`src/rtl/sync_frame_tx_if.sv`:
```
// Upstream handshake and serial output bundle for sync_frame_tx.
// master = frame source / bit consumer side, slave = the transmitter itself.
interface sync_frame_tx_if #(
    parameter int DATA_W = 8
);
    logic              start;
    logic [DATA_W-1:0] data_in;
    logic              ready;
    logic              busy;
    logic              tx_bit;
    logic              tx_valid;
    logic              done;

    modport master (
        output start, data_in,
        input  ready, busy, tx_bit, tx_valid, done
    );

    modport slave (
        input  start, data_in,
        output ready, busy, tx_bit, tx_valid, done
    );
endinterface

```
`src/rtl/sync_frame_tx.sv`:
```
// Serial frame transmitter: SYNC pattern then payload MSB-first, one bit per clk.
// Optional trailing even-parity bit when SYNC_FRAME_TX_PARITY_EN is defined.
module sync_frame_tx #(
    parameter int                DATA_W = 8,
    parameter int                SYNC_W = 4,
    parameter logic [SYNC_W-1:0] SYNC   = 4'b1001
) (
    input  logic          clk,
    input  logic          reset,
    sync_frame_tx_if.slave bus
);

    localparam int MAX_W = (SYNC_W > DATA_W) ? SYNC_W : DATA_W;
    localparam int CNT_W = $clog2(MAX_W);

    typedef enum logic [2:0] {
        ST_IDLE = 3'd0,
        ST_SYNC = 3'd1,
        ST_DATA = 3'd2,
`ifdef SYNC_FRAME_TX_PARITY_EN
        ST_PAR  = 3'd3,
`endif
        ST_DONE = 3'd4
    } state_t;

    state_t            state_q, state_d;
    logic [CNT_W-1:0]  cnt_q, cnt_d;
    logic [DATA_W-1:0] shift_q, shift_d;
    logic              tx_bit_q, tx_bit_d;
    logic              tx_valid_q, tx_valid_d;
    logic              done_q, done_d;
`ifdef SYNC_FRAME_TX_PARITY_EN
    logic              par_q, par_d;
`endif

    // Selects SYNC[idx] without an index wider than the pattern itself.
    function automatic logic sync_bit(input logic [CNT_W-1:0] idx);
        sync_bit = 1'b0;
        for (int i = 0; i < SYNC_W; i++) begin
            if (idx == CNT_W'(i)) sync_bit = SYNC[i];
        end
    endfunction

    always_comb begin
        // NOTE: every signal gets a default first so no path through the case infers a latch.
        state_d = state_q;
        cnt_d   = cnt_q;
        shift_d = shift_q;
`ifdef SYNC_FRAME_TX_PARITY_EN
        par_d   = par_q;
`endif
        case (state_q)
            ST_IDLE: begin
                if (bus.start) begin
                    shift_d = bus.data_in;
                    cnt_d   = CNT_W'(SYNC_W - 1);
`ifdef SYNC_FRAME_TX_PARITY_EN
                    par_d   = ^bus.data_in;
`endif
                    state_d = ST_SYNC;
                end
            end
            ST_SYNC: begin
                if (cnt_q == '0) begin
                    cnt_d   = CNT_W'(DATA_W - 1);
                    state_d = ST_DATA;
                end else begin
                    cnt_d = cnt_q - CNT_W'(1);
                end
            end
            ST_DATA: begin
                shift_d = {shift_q[DATA_W-2:0], 1'b0};
                if (cnt_q == '0) begin
`ifdef SYNC_FRAME_TX_PARITY_EN
                    state_d = ST_PAR;
`else
                    state_d = ST_DONE;
`endif
                end else begin
                    cnt_d = cnt_q - CNT_W'(1);
                end
            end
`ifdef SYNC_FRAME_TX_PARITY_EN
            ST_PAR:  state_d = ST_DONE;
`endif
            ST_DONE: state_d = ST_IDLE;
            default: state_d = ST_IDLE;
        endcase
    end

    // Serial outputs are computed from the next state so they leave a flop, not a decoder.
    always_comb begin
        tx_bit_d   = 1'b0;
        tx_valid_d = 1'b0;
        done_d     = 1'b0;
        case (state_d)
            ST_SYNC: begin
                tx_valid_d = 1'b1;
                tx_bit_d   = sync_bit(cnt_d);
            end
            ST_DATA: begin
                tx_valid_d = 1'b1;
                tx_bit_d   = shift_d[DATA_W-1];
            end
`ifdef SYNC_FRAME_TX_PARITY_EN
            ST_PAR: begin
                tx_valid_d = 1'b1;
                tx_bit_d   = par_d;
            end
`endif
            ST_DONE: done_d = 1'b1;
            default: ;
        endcase
    end

    always_ff @(posedge clk or negedge reset) begin
        if (!reset) begin
            state_q    <= ST_IDLE;
            cnt_q      <= '0;
            shift_q    <= '0;
            tx_bit_q   <= 1'b0;
            tx_valid_q <= 1'b0;
            done_q     <= 1'b0;
`ifdef SYNC_FRAME_TX_PARITY_EN
            par_q      <= 1'b0;
`endif
        end else begin
            // NOTE: non-blocking assignments so every flop samples pre-edge values.
            state_q    <= state_d;
            cnt_q      <= cnt_d;
            shift_q    <= shift_d;
            tx_bit_q   <= tx_bit_d;
            tx_valid_q <= tx_valid_d;
            done_q     <= done_d;
`ifdef SYNC_FRAME_TX_PARITY_EN
            par_q      <= par_d;
`endif
        end
    end

    assign bus.ready    = (state_q == ST_IDLE);
    assign bus.busy     = (state_q != ST_IDLE);
    assign bus.tx_bit   = tx_bit_q;
    assign bus.tx_valid = tx_valid_q;
    assign bus.done     = done_q;

endmodule

```
`src/flat_wrapper.sv`:
```
// flat-port wrapper written by rule: the top's interface ports become plain ports
module sync_frame_tx_flat 
#(
    parameter int                DATA_W = 8,
    parameter int                SYNC_W = 4,
    parameter logic [SYNC_W-1:0] SYNC   = 4'b1001
)
  (clk, reset, bus_start, bus_data_in, bus_ready, bus_busy, bus_tx_bit, bus_tx_valid, bus_done);
  sync_frame_tx_if #(.DATA_W(DATA_W)) bus_i ();
  input  logic clk;
  input  logic reset;
  input wire logic [$bits(bus_i.start)-1:0] bus_start;
  input wire logic [$bits(bus_i.data_in)-1:0] bus_data_in;
  output wire logic [$bits(bus_i.ready)-1:0] bus_ready;
  output wire logic [$bits(bus_i.busy)-1:0] bus_busy;
  output wire logic [$bits(bus_i.tx_bit)-1:0] bus_tx_bit;
  output wire logic [$bits(bus_i.tx_valid)-1:0] bus_tx_valid;
  output wire logic [$bits(bus_i.done)-1:0] bus_done;
  assign bus_i.start = bus_start;
  assign bus_i.data_in = bus_data_in;
  assign bus_ready = bus_i.ready;
  assign bus_busy = bus_i.busy;
  assign bus_tx_bit = bus_i.tx_bit;
  assign bus_tx_valid = bus_i.tx_valid;
  assign bus_done = bus_i.done;
  sync_frame_tx #(.DATA_W(DATA_W), .SYNC_W(SYNC_W), .SYNC(SYNC)) u_core (.clk(clk), .reset(reset), .bus(bus_i));
endmodule
```
`config.mk`:
```
export PLATFORM = ihp-sg13g2
export DESIGN_NAME = sync_frame_tx_flat
export DESIGN_NICKNAME = d
export VERILOG_FILES = /design/src/rtl/sync_frame_tx_if.sv /design/src/rtl/sync_frame_tx.sv /design/src/flat_wrapper.sv
export SDC_FILE = /design/constraint.sdc
export NUM_CORES = 1
export LEC_CHECK = 0
export BUFFER_PORTS_ARGS = -buffer_cell sg13g2_buf_4
export CORE_MARGIN = 20
export CORE_UTILIZATION = 40
export DETAILED_ROUTE_END_ITERATION = 10
export GPL_TIMING_DRIVEN = 0
export SLEW_MARGIN = 15
export SYNTH_ARGS = -nofsm -noshare
export SYNTH_HDL_FRONTEND = slang
export SYNTH_SLANG_ARGS = --single-unit
```
`constraint.sdc`:
```
create_clock -name clk -period 2.56 [get_ports clk]
set_input_delay 0.256 -clock clk [delete_from_list [all_inputs] [get_ports clk]]
set_output_delay 0.256 -clock clk [all_outputs]
set_load 0.02 [all_outputs]
```
`ihp-sg13g2_excerpts/config.mk`:
```
# From ihp-sg13g2/config.mk (excerpt)
# A value set with ?= is a default, which the design's own settings replace.
export DONT_USE_CELLS += \
sg13g2_lgcp_1 \
sg13g2_sighold \
sg13g2_slgcp_1 \
sg13g2_dfrbp_2
export IO_PLACER_V ?= Metal2
export IO_PLACER_H ?= Metal3
export CORE_MARGIN ?= 17.5
export PLACE_DENSITY ?= 0.65
export MIN_ROUTING_LAYER    ?= Metal2
export MAX_ROUTING_LAYER    ?= Metal5
```
`ihp-sg13g2_excerpts/tech.lef`:
```
# From ihp-sg13g2/lef/sg13g2_tech.lef (excerpt)
LAYER Metal2
  TYPE ROUTING ;
  DIRECTION VERTICAL ;
  PITCH 0.48 ;
  WIDTH 0.20 ;
END Metal2
LAYER Metal3
  TYPE ROUTING ;
  DIRECTION HORIZONTAL ;
  PITCH 0.42 ;
  WIDTH 0.20 ;
END Metal3
LAYER Metal4
  TYPE ROUTING ;
  DIRECTION VERTICAL ;
  PITCH 0.48 ;
  WIDTH 0.20 ;
END Metal4
LAYER Metal5
  TYPE ROUTING ;
  DIRECTION HORIZONTAL ;
  PITCH 0.42 ;
  WIDTH 0.20 ;
END Metal5
# From ihp-sg13g2/lef/sg13g2_stdcell.lef (excerpt)
SITE CoreSite
  CLASS CORE ;
  SIZE 0.48 BY 3.78 ;
END CoreSite
```
`ihp-sg13g2_excerpts/setRC.tcl`:
```
# From ihp-sg13g2/setRC.tcl (excerpt)
# Resistance in kohm and capacitance in pF, per um of wire. Final timing uses extracted values instead.
set_layer_rc -layer Metal2 -resistance 2.53519E-03 -capacitance 1.69121E-04
set_layer_rc -layer Metal3 -resistance 1.54329E-03 -capacitance 1.82832E-04
set_layer_rc -layer Metal4 -resistance 6.31424E-04 -capacitance 1.66454E-04
set_layer_rc -layer Metal5 -resistance 6.84051E-04 -capacitance 8.57431E-05
set_wire_rc -signal -resistance 2.07259E-03 -capacitance 1.73072E-04
set_wire_rc -clock -resistance 2.48603E-03 -capacitance 1.44812E-04
```
`ihp-sg13g2_excerpts/cells.lib`:
```
/* Parts of the Liberty data used for synthesis and timing (excerpt, values as in the source). It
   holds, for a selection of cell families, the type with the most total area after synthesis of the
   first run. Some cells of the worst setup path after synthesis of the first run are included.
   Delay tables are given for some arcs of that path, cut to the rows and columns near its slews and
   loads. Where several tables fit an arc's edges, the slowest sets its delay; tables that set no
   delay on this path are left out. Other cells, attributes and tables are omitted. */
/* ihp-sg13g2/lib/sg13g2_stdcell_typ_1p20V_25C.lib */
library (sg13g2_stdcell_typ_1p20V_25C) {
  delay_model : table_lookup;
  capacitive_load_unit (1,pf);
  leakage_power_unit : "1pW";
  time_unit : "1ns";
  voltage_unit : "1V";
  nom_temperature : 25;
  nom_voltage : 1.2;
  operating_conditions (sg13g2_stdcell_typ_1p20V_25C) {
    process : 1;
    temperature : 25;
    voltage : 1.2;
  }
  lu_table_template (TIMING_DELAY_7x7ds1) {
    variable_1 : input_net_transition;
    variable_2 : total_output_net_capacitance;
  }
  cell (sg13g2_a221oi_1) {
    area : 14.5152;
    pin (Y) {
      direction : "output";
      function : "!((A1*A2)+(B1*B2)+C1)";
      max_capacitance : 0.3;
      timing () {
        related_pin : "A2";
        timing_sense : negative_unate;
        timing_type : combinational;
        when : "(A1 * B1 * !B2 * !C1)";
        cell_rise (TIMING_DELAY_7x7ds1) {
          index_1 ("0.0186, 0.0966, 0.174");
          index_2 ("0.001, 0.0234");
          values ( \
            "0.118621, 0.318279", \
            "0.148888, 0.349803", \
            "0.16945, 0.373222" \
          );
        }
      }
    }
    pin (A1) {
      direction : "input";
      capacitance : 0.00296655;
    }
    pin (A2) {
      direction : "input";
      capacitance : 0.00300247;
    }
    pin (B1) {
      direction : "input";
      capacitance : 0.00292453;
    }
    pin (B2) {
      direction : "input";
      capacitance : 0.00302059;
    }
    pin (C1) {
      direction : "input";
      capacitance : 0.0028559;
    }
  }
  cell (sg13g2_a22oi_1) {
    area : 10.8486;
    cell_leakage_power : 138.865;
    pin (Y) {
      direction : "output";
      function : "!((A1*A2)+(B1*B2))";
      max_capacitance : 0.3;
    }
    pin (A1) {
      direction : "input";
      capacitance : 0.00310361;
    }
    pin (A2) {
      direction : "input";
      capacitance : 0.00309569;
    }
    pin (B1) {
      direction : "input";
      capacitance : 0.00303787;
    }
    pin (B2) {
      direction : "input";
      capacitance : 0.00301539;
    }
  }
  cell (sg13g2_and2_1) {
    area : 9.072;
    pin (X) {
      direction : "output";
      function : "(A*B)";
      max_capacitance : 0.3;
      timing () {
        related_pin : "A";
        timing_sense : positive_unate;
        timing_type : combinational;
        cell_fall (TIMING_DELAY_7x7ds1) {
          index_1 ("0.0186, 0.0966");
          index_2 ("0.001, 0.0234");
          values ( \
            "0.0563805, 0.112298", \
            "0.0899375, 0.147249" \
          );
        }
      }
    }
    pin (A) {
      direction : "input";
      capacitance : 0.00254256;
    }
    pin (B) {
      direction : "input";
      capacitance : 0.00253612;
    }
  }
  cell (sg13g2_dfrbpq_1) {
    area : 48.9888;
    cell_leakage_power : 510.516;
    pin (Q) {
      direction : "output";
      function : "IQ";
      max_capacitance : 0.3;
      timing () {
        related_pin : "CLK";
        timing_sense : non_unate;
        timing_type : rising_edge;
        cell_rise (TIMING_DELAY_7x7ds1) {
          index_1 ("0.0186, 0.0966, 0.174");
          index_2 ("0.0234, 0.039, 0.0648");
          values ( \
            "0.221556, 0.264872, 0.336742", \
            "0.259702, 0.303134, 0.374646", \
            "0.28525, 0.328671, 0.400172" \
          );
        }
      }
    }
    pin (CLK) {
      direction : "input";
      capacitance : 0.00276968;
    }
    pin (D) {
      direction : "input";
      capacitance : 0.00141962;
    }
    pin (RESET_B) {
      direction : "input";
      capacitance : 0.00508666;
    }
    ff (IQ,IQN) {
      clear : "RESET_B'";
      clocked_on : "CLK";
      next_state : "D";
    }
  }
  cell (sg13g2_nand2_1) {
    area : 7.2576;
    cell_leakage_power : 81.2456;
    pin (Y) {
      direction : "output";
      function : "!(A*B)";
      max_capacitance : 0.3;
    }
    pin (A) {
      direction : "input";
      capacitance : 0.00288593;
    }
    pin (B) {
      direction : "input";
      capacitance : 0.00297812;
    }
  }
  cell (sg13g2_nand2b_1) {
    area : 9.072;
    pin (Y) {
      direction : "output";
      function : "!(!A_N*B)";
      max_capacitance : 0.3;
      timing () {
        related_pin : "A_N";
        timing_sense : positive_unate;
        timing_type : combinational;
        cell_rise (TIMING_DELAY_7x7ds1) {
          index_1 ("0.0966, 0.174, 0.3294");
          index_2 ("0.001, 0.0234");
          values ( \
            "0.0854411, 0.151485", \
            "0.106475, 0.173123", \
            "0.136113, 0.205001" \
          );
        }
      }
    }
    pin (A_N) {
      direction : "input";
      capacitance : 0.00224218;
    }
    pin (B) {
      direction : "input";
      capacitance : 0.00302537;
    }
  }
  cell (sg13g2_nor2_2) {
    area : 10.8864;
    pin (Y) {
      direction : "output";
      function : "!(A+B)";
      max_capacitance : 0.3;
      timing () {
        related_pin : "B";
        timing_sense : negative_unate;
        timing_type : combinational;
        cell_fall (TIMING_DELAY_7x7ds1) {
          index_1 ("0.0186, 0.0966");
          index_2 ("0.001, 0.0234");
          values ( \
            "0.0197571, 0.0476104", \
            "0.0386333, 0.0870498" \
          );
        }
      }
    }
    pin (A) {
      direction : "input";
      capacitance : 0.00580332;
    }
    pin (B) {
      direction : "input";
      capacitance : 0.00560432;
    }
  }
  cell (sg13g2_o21ai_1) {
    area : 9.072;
    cell_leakage_power : 126.64;
    pin (Y) {
      direction : "output";
      function : "!((A1+A2)*B1)";
      max_capacitance : 0.3;
    }
    pin (A1) {
      direction : "input";
      capacitance : 0.00337155;
    }
    pin (A2) {
      direction : "input";
      capacitance : 0.0033406;
    }
    pin (B1) {
      direction : "input";
      capacitance : 0.00320963;
    }
  }
}
```
# Cells and area after synthesis of the first run, for the excerpt's cell types
[synth_cell_usage]
columns = ["lib_cell", "n", "total_area_um2"]
rows = [
  ["dfrbpq_1", 16, 783.8],
  ["nand2_1", 12, 87.1],
  ["a22oi_1", 8, 86.8],
  ["o21ai_1", 7, 63.5],
  ["nand2b_1", 6, 54.4],
  ["a221oi_1", 3, 43.5],
  ["and2_1", 4, 36.3],
  ["nor2_2", 1, 10.9],
  ["types not in the excerpt (20)", 38, 397.4],
  ["all cells", 95, 1563.7],
]

# Worst setup path after synthesis of the first run, arc by arc
# Ideal clock, no wire load.
[synth_path_start]
path_kind = "reg-to-reg"
launch_clk_at_ns = 0.0000
[synth_arcs]
columns = ["lib_cell", "pins", "edges", "input_transition_ns", "fanout", "load_pF", "cell_delay_ns", "out_arrival_ns"]
rows = [
  ["dfrbpq_1", "CLK to Q", "rise to rise", 0.0000, 2, 0.0287, 0.2272, 0.2272],
  ["buf_8", "A to X", "rise to rise", 0.1244, 9, 0.0277, 0.1132, 0.3404],
  ["nor2_2", "B to Y", "rise to fall", 0.0320, 6, 0.0168, 0.0452, 0.3856],
  ["and2_1", "A to X", "fall to fall", 0.0468, 1, 0.0026, 0.0725, 0.4581],
  ["buf_2", "A to X", "fall to fall", 0.0204, 9, 0.0262, 0.0958, 0.5539],
  ["a221oi_1", "A2 to Y", "fall to rise", 0.0522, 2, 0.0052, 0.1691, 0.7230],
  ["nand2b_1", "A_N to Y", "rise to rise", 0.1343, 1, 0.0033, 0.1025, 0.8255],
  ["o21ai_1", "B1 to Y", "rise to fall", 0.0342, 1, 0.0014, 0.0366, 0.8621],
]
[synth_path_end]
arrival_time_ns = 0.8621
t_required_ns = 2.4373
setup_slack_ns = 1.5752

==> flow_summary.toml, run 1 <==
[outcome]
status = "completed"

[cells_and_area]
nNetsFinal = 135
n_fill_cell = 205
antenna-diode-count = 0
area_delta_synth_final_pct = 20.07
drive_gt1_frac = 0.2213

[timing]
slew_headroom = 0.8874
finClkSkew_ns = 0.008451
tightestPinTransition_ns = 0.2824
finalHoldViolCount = 0
setup_violations = 0
layout_min_cycle_time_ns = 1.355
drv_slew = 0
fin_crit_sh = 0.5292
fmax_mhz = 738.2
holdWs_ns = 0.2397
drv_fanout = 0
rsz0062_at_grt = "false"
final.setup.tns_ns = 0

[global_routing]
grt_pass1_vias = 754
grt_max_degree = 9
antenna_found_initial = 0
grt_pass1_wl_um = 4557
grt_overflow = 0
grt_use_total = 0.04057

[place]
portBuffers = 15
place_hpwl_um = 2187
gp_congestion = 0.4582

[die]
num_io_pins = 16
dieArea_mm2 = 0.01051
taps = 0
die_w_um = 102.5
core_mm2 = 0.003511
initial_core_util = 0.4455
die_y_um = 102.5
placementRows = 15

[clock_network]
ctsHoldBuffers = 0
cts_resized = 0
cts_num_sinks = 16
cts-root-buf = "buf_2"
cts_tree = "done"
path_clk_slew_ns = 0.05
clock_latency_ns = 0.19
cts_buffers = 5
clk_path_buf_depth = 2
htreeDepth = 2
postCtsSetupRepairBufs = 0

[drt]
routed_wl_um = 2760
wl_metal2_um = 1551
wl_metal3_um = 1159
postRouteAntennaNets = 0
dr_wl_metal4_um = 49
first_pass_iters = 4
wl_per_cell_um = 22.62
via_per_inst = 5.959
drc = 0
drtIter0Drc = 60
via_count = 727

[worst_setup_path]
cp_top_family = "buffers and inverters"
path_buf_inv = 4
crit_fanout = 8
cpMostUsedCell = "buf_1"
critPathLaunchType = "flip-flop"
slowest_stage = "dfrbpq_1"
required_ns = 2.62
path_class = "flip-flop to flip-flop"
crit_chain = "buf_8 > buf_1 > nor2_2 > and2_1 > buf_2 > buf_1 > a221oi_1 > nand2b_1 > o21ai_1"
crit_arrival_ns = 1.41
end_kind = "flip-flop"
slowest_delay_ns = 0.20
reg2reg_slack_ns = 1.21

[logic_synthesis]
ys_warn_count = 1
yosysSeqAreaShare = 0.5013
syn_avg_cell_area_um2 = 16.46
synthCells = 95
synth.top_cell.area_share = 0.5013
ys_types = 28
synthDominantAreaCellType = "dfrbpq_1"
ys_ff_latch = 16
synth_nets = 106
synth.area.top_cells = "dfrbpq_1 (50%), nand2_1 (5.6%), a22oi_1 (5.6%)"
syn-cell-area_mm2 = 0.001564

[job]
drv_cap = 0

[power_and_ir_drop]
vdd_ir_drop_max_v = 0.003096
p_leak_uw = 0.1130
powerDensity_mw_per_mm2 = 540.7

[hold_path]
hp-class = "input pin to async pin"
-- routing by layer --
metal,track usage,part of all wire,vias to the layer above
Metal5,0,0,-
Metal4,0,0.018,0
Metal3,0.06190,0.42,19
Metal2,0.1061,0.56,310
Metal1,-,-,398
-- state kept, by name (all words and copies together) (netlist names) --
| signal | flops |
|---|---|
| u_core.state_q | 2 |
| u_core.bus.tx_bit | 1 |
| u_core.bus.done | 1 |
| u_core.shift_q | 8 |
| u_core.bus.tx_valid | 1 |
| u_core.cnt_q | 3 |
-- cell usage in the layout, fill, tap and decap left out --
master,Yosys,routed
buf_8,1,1
a21oi_1,6,6
o21ai_1,7,7
nor4_1,1,1
nand2_1,12,12
a21o_1,1,1
and2_1,4,4
a22oi_1,8,8
buf_1,1,8
buf_4,3,18
and3_1,2,2
mux2_1,1,1
xnor2_1,1,1
nand2b_1,6,6
buf_2,1,6
nor2_1,2,2
or3_1,1,1
or2_1,2,2
inv_1,6,6
nor2_2,1,1
nor2b_1,2,2
nor3_1,2,2
dfrbpq_1,16,16
nand3_1,2,2
xor2_1,1,1
a221oi_1,3,3
or4_1,1,1
nor3_2,1,1
-- stage by stage --
stage	cell area (µm²)	util	std cells	power (µW)	setup WS, ns
final	1878	0.5349	122	1015	1.205
after global routing	1878	0.5349	122	1089	1.062
after CTS	1878	0.5349	122	1022	1.182
after detailed placement	1833	0.5220	117	931.8	1.198
after global placement	1782	0.5075	110	911.5	1.451
after floorplan	1564	-	95	810.1	1.575
-- cell usage after synthesis, drive strengths merged --
cell and n:
dfrbpq 16, nand2 12, a22oi 8, o21ai 7
a21oi 6, buf 6, inv 6, nand2b 6
and2 4, a221oi 3, nor2 3, nor3 3
and3 2, nand3 2, nor2b 2, or2 2
a21o 1, mux2 1, nor4 1, or3 1
or4 1, xnor2 1, xor2 1
-- area by class of cell --
cell class / instances / area (µm²) / share of cell area
Multi-Input combinational cell: 67 / 664.1 / 0.3536
Clock buffer: 5 / 45.36 / 0.02415
Timing Repair Buffer: 22 / 268.5 / 0.1430
Buffer: 6 / 83.46 / 0.04444
Inverter: 6 / 32.66 / 0.01739
Sequential cell: 16 / 783.8 / 0.4174
-- path summary, 6_finish.rpt --
path,cells after the start,startpoint,endpoint
worst min-delay path,1,reset,u_core.shift_q[5]
max in group asynchronous,3,reset,u_core.bus.done
worst min register to register,2,u_core.shift_q[3],u_core.shift_q[3]
worst max-delay path,9,u_core.bus.done,u_core.bus.tx_bit
min in group clk,3,bus_data_in[2],u_core.shift_q[2]
worst max register to register,9,u_core.bus.done,u_core.bus.tx_bit
-- power breakdown --
part / total, µW / switching (µW) / internal [µW]
combinational: 388 / 194 / 194
clock: 90.7 / 52.1 / 38.5
sequential: 537 / 44.4 / 492
-- kinds of logic after synthesis --
group	after synthesis	synth area share
and+or+nand+nor	39	0.2274
muxes	1	0.01160
xor gates and xnor gates	2	0.01857
buffers and inverters	12	0.07426
AOI/OAI and AO/OA	25	0.1669
DFF	16	0.5013
(Power assumes the default switching activity.)
==> inputs of run 2 (changes only) <==
Clock period 2.56 ns to 1.4 ns, I/O delays scaled along.
==> flow_summary.toml, run 2 (synthesis gave the netlist of run 1 again) <==
[drt]
wl_per_cell_um = 22.97
first_pass_iters = 4
drc = 0
via_per_inst = 5.877
wl_metal2_um = 1594
via_count = 717
wl_metal3_um = 1189
postRouteAntennaNets = 0
routed_wl_um = 2802
drtIter0Drc = 71
dr_wl_metal4_um = 18

[cells_and_area]
n_fill_cell = 207
final_util = 0.5359
area_delta_synth_final_pct = 20.30
nNetsFinal = 135
multi_input_area_um2 = 664.1
final_cell_mix = "buf_4 (18), dfrbpq_1 (16), nand2_1 (12)"
antenna-diode-count = 0
fin_area_mm2 = 0.001882
drive_gt1_frac = 0.2377
largest_reg_flops = 8
ff_latch_area_um2 = 783.8
final_common_cell = "buf_4"
largest-register = "u_core.shift_q"
reg_top3 = "u_core.shift_q (8), u_core.cnt_q (3), u_core.state_q (2)"

[clock_network]
path_clk_slew_ns = 0.05
cts_buffers = 5
cts-root-buf = "buf_2"
clk_path_buf_depth = 2
htreeDepth = 2
cts_num_sinks = 16
clock_latency_ns = 0.19
cts_tree = "done"

[place]
gp_congestion = 0.4582
portBuffers = 15
placed_cell_area_mm2 = 0.001833
dp_slack_ns = 0.03814
place_hpwl_um = 2187

[worst_setup_path]
crit_arrival_ns = 1.32
critPathLaunchType = "flip-flop"
cp_top_family = "buffers and inverters"
reg2reg_slack_ns = 0.14
required_ns = 1.46
r2r_start = "u_core.bus.done"
path_class = "flip-flop to flip-flop"
crit_chain = "buf_8 > buf_2 > nor2_2 > and2_1 > buf_2 > buf_2 > a221oi_1 > nand2b_1 > o21ai_1"
path_buf_inv = 4
end_kind = "flip-flop"
rr_worst_depth = 9
r2r_end = "u_core.bus.tx_bit"
slowest_stage = "dfrbpq_1"
crit_fanout = 8
cpMostUsedCell = "buf_2"
slowest_delay_ns = 0.20

[global_routing]
grt_overflow = 0
grt_pass1_wl_um = 4557
grt_use_total = 0.04057
antenna_found_initial = 0
grt_max_degree = 9
grt_pass1_vias = 754

[power_and_ir_drop]
powerDensity_mw_per_mm2 = 990.2
p_sw_frac = 0.2885
seqPwrFrac = 0.527
vdd_ir_drop_max_v = 0.005609
p_sw_uw = 537.4
p_leak_uw = 0.1127
comb_power_share = 0.384
clkPwrFrac = 0.089
intPower_uw = 1326

[die]
die_y_um = 102.5
die_w_um = 102.5
core_mm2 = 0.003511
dieArea_mm2 = 0.01051
placementRows = 15
taps = 0
num_io_pins = 16
initial_core_util = 0.4455

[timing]
fmax_mhz = 794.0
setup_ws_ns = 0.1405
drv_slew = 0
final.setup.tns_ns = 0
fin_crit_sh = 0.8997
drv_fanout = 0
layout_min_cycle_time_ns = 1.260
setup_violations = 0
slew_headroom = 0.8874
finClkSkew_ns = 0.008143
tightestPinTransition_ns = 0.2824
finalHoldViolCount = 0
rsz0062_at_grt = "false"

[job]
drv_cap = 0

[outcome]
status = "completed"

[hold_path]
hp-class = "input pin to async pin"
## run 2: layout make-up
type                            instances  share of cell area
Buffer                                  6             0.04436
Clock buffer                            5             0.02411
Inverter                                6             0.01736
Multi-Input combinational cell         67              0.3529
Sequential cell                        16              0.4166
Timing Repair Buffer                   22              0.1446
## run 2: power groups by stage
stage	Clock, µW	Sequential [µW]	Combinational, µW
floorplan	0	985	497
finish	165	982	716
global placement	0	990	677
global route	191	997	804
CTS	171	982	717
detailed placement	0	990	714
## run 2: routing by layer
| layer | vias to the layer above | global-route usage | part of all wire |
|---|---|---|---|
| Metal2 | 312 | 0.1061 | 0.57 |
| Metal5 | - | 0 | 0 |
| Metal1 | 397 | - | - |
| Metal4 | 0 | 0 | 0.0064 |
| Metal3 | 8 | 0.06190 | 0.42 |
## run 2: worst max path at each step
stage	startpoint	endpoint	slack [ns]	cells past startpoint
2_1_floorplan	u_core.bus.done	u_core.bus.tx_bit	0.42	7
3_3_place_gp	u_core.bus.done	u_core.bus.tx_bit	0.35	7
3_5_place_dp	u_core.bus.done	u_core.bus.tx_bit	0.04	9
4_1_cts	u_core.bus.done	u_core.bus.tx_bit	0.02	9
5_1_grt	u_core.bus.done	u_core.bus.tx_bit	0.04	9
6_report	u_core.bus.done	u_core.bus.tx_bit	0.14	9
## run 2: timing repair
action / in CTS / in global routing
setup buffers: 0 / 0
gates resized for setup: 0 / 2
hold buffers: 0 / 0
endpoints found under the setup margin: 0 / 1
## run 2: stage by stage
stage | std cells | hold slack, ns | total power, µW
4_1_cts | 122 | 0.1181 | 1869
6_report | 122 | 0.1252 | 1863
3_3_place_gp | 110 | 0.2767 | 1667
3_5_place_dp | 117 | 0.2827 | 1704
2_1_floorplan | 95 | 0.2370 | 1481
5_1_grt | 122 | 0.1016 | 1992
==> inputs of run 3 (changes only) <==
Settings changed: CTS_BUF_LIST set to sg13g2_buf_16.
==> flow_summary.toml, run 3 (synthesis gave the netlist of run 1 again) <==
[die]
core_mm2 = 0.003511
initial_core_util = 0.4455
num_io_pins = 16
taps = 0
dieArea_mm2 = 0.01051
die_y_um = 102.5
die_w_um = 102.5
placementRows = 15

[worst_setup_path]
cpMostUsedCell = "buf_2"
reg2reg_slack_ns = 0.14
cp_top_family = "buffers and inverters"
end_kind = "flip-flop"
crit_chain = "buf_8 > buf_2 > nor2_2 > and2_1 > buf_2 > buf_2 > a221oi_1 > nand2b_1 > o21ai_1"
slowest_delay_ns = 0.19
rr_worst_depth = 9
crit_fanout = 8
path_buf_inv = 4
critPathLaunchType = "flip-flop"
path_class = "flip-flop to flip-flop"
r2r_end = "u_core.bus.tx_bit"
r2r_start = "u_core.bus.done"
required_ns = 1.40
crit_arrival_ns = 1.26
slowest_stage = "dfrbpq_1"

[cells_and_area]
reg_top3 = "u_core.shift_q (8), u_core.cnt_q (3), u_core.state_q (2)"
largest_reg_flops = 8
final_cell_mix = "buf_4 (18), dfrbpq_1 (16), nand2_1 (12)"
drive_gt1_frac = 0.2358
nNetsFinal = 136
n_fill_cell = 189
antenna-diode-count = 0
area_delta_synth_final_pct = 32.37
largest-register = "u_core.shift_q"
fin_area_mm2 = 0.002070
final_common_cell = "buf_4"

[global_routing]
grt_pass1_vias = 758
antenna_found_initial = 0
grt_max_degree = 9
grt_overflow = 0
grt_pass1_wl_um = 4622
grt_use_total = 0.04096

[timing]
drv_slew = 0
layout_min_cycle_time_ns = 1.260
finClkSkew_ns = 0.001210
fmax_mhz = 793.6
drv_fanout = 0
finalHoldViolCount = 0
final.setup.tns_ns = 0
slew_headroom = 0.8897
setup_violations = 0
rsz0062_at_grt = "false"
holdWs_ns = 0.1859
tightestPinTransition_ns = 0.2765
fin_crit_sh = 0.9001

[clock_network]
cts-root-buf = "buf_16"
cts_buffers = 5
clk_path_buf_depth = 2
path_clk_slew_ns = 0.02
htreeDepth = 2
cts_tree = "done"
cts_num_sinks = 16
clock_latency_ns = 0.13

[place]
place_hpwl_um = 2187
gp_congestion = 0.4582
placed_cell_area_mm2 = 0.001833
portBuffers = 15

[drt]
wl_per_cell_um = 22.93
via_per_inst = 5.837
dr_wl_metal4_um = 20
drc = 0
via_count = 718
first_pass_iters = 4
wl_metal3_um = 1176
postRouteAntennaNets = 0
drtIter0Drc = 55
wl_metal2_um = 1623
routed_wl_um = 2820

[outcome]
status = "completed"

[job]
drv_cap = 0

[hold_path]
hp-class = "input pin to async pin"

[power_and_ir_drop]
powerDensity_mw_per_mm2 = 1151
p_leak_uw = 0.1082
vdd_ir_drop_max_v = 0.005601
fin_total_pwr_uw = 2383
-- run 3: cell count changes in the layout (fill, tap and decap cells not counted) --
cell	change
buf_2	-5
buf_16	+5
buf_1	+1
-- run 3: worst max-delay path by stage --
| stage | from | end | slack, ns | cells after the start |
|---|---|---|---|---|
| floorplan | u_core.bus.done | u_core.bus.tx_bit | 0.42 | 7 |
| global placement | u_core.bus.done | u_core.bus.tx_bit | 0.35 | 7 |
| detailed placement | u_core.bus.done | u_core.bus.tx_bit | 0.04 | 9 |
| CTS | u_core.bus.done | u_core.bus.tx_bit | 0.02 | 9 |
| global route | u_core.bus.done | u_core.bus.tx_bit | 0.03 | 9 |
| finish | u_core.bus.done | u_core.bus.tx_bit | 0.14 | 9 |
-- run 3: per-layer routing --
metal | up-vias | share of wire | global-route usage
Metal4 | 0 | 0.0071 | 0
Metal5 | - | 0 | 0
Metal2 | 311 | 0.58 | 0.1079
Metal1 | 401 | - | -
Metal3 | 6 | 0.42 | 0.06190
-- run 3: metrics by stage --
step,std cells,worst slack (ns),util
after floorplan,95,0.4152,-
after global placement,110,0.3538,0.5075
after detailed placement,117,0.03814,0.5220
after CTS,122,0.02225,0.5866
after global routing,123,0.02942,0.5897
final,123,0.1399,0.5897
-- run 3: cell type report --
cell class | count | area (µm²) | area share
Buffer | 6 | 83.46 | 0.04032
Clock buffer | 5 | 226.8 | 0.1096
Inverter | 6 | 32.66 | 0.01578
Multi-Input combinational cell | 67 | 664.1 | 0.3208
Sequential cell | 16 | 783.8 | 0.3786
Timing Repair Buffer | 23 | 279.4 | 0.1350
-- run 3: where the power goes --
group,switching [µW],total (µW),internal (µW)
combinational,365,725,360
clock,154,672,518
sequential,81.6,987,905
-- run 3: repair_timing --
action | CTS | global route
hold buffers | 0 | 0
setup buffers | 0 | 1
gates resized for setup | 0 | 2
setup endpoints to repair | 0 | 1
endpoints found under the hold margin | 0 | 0
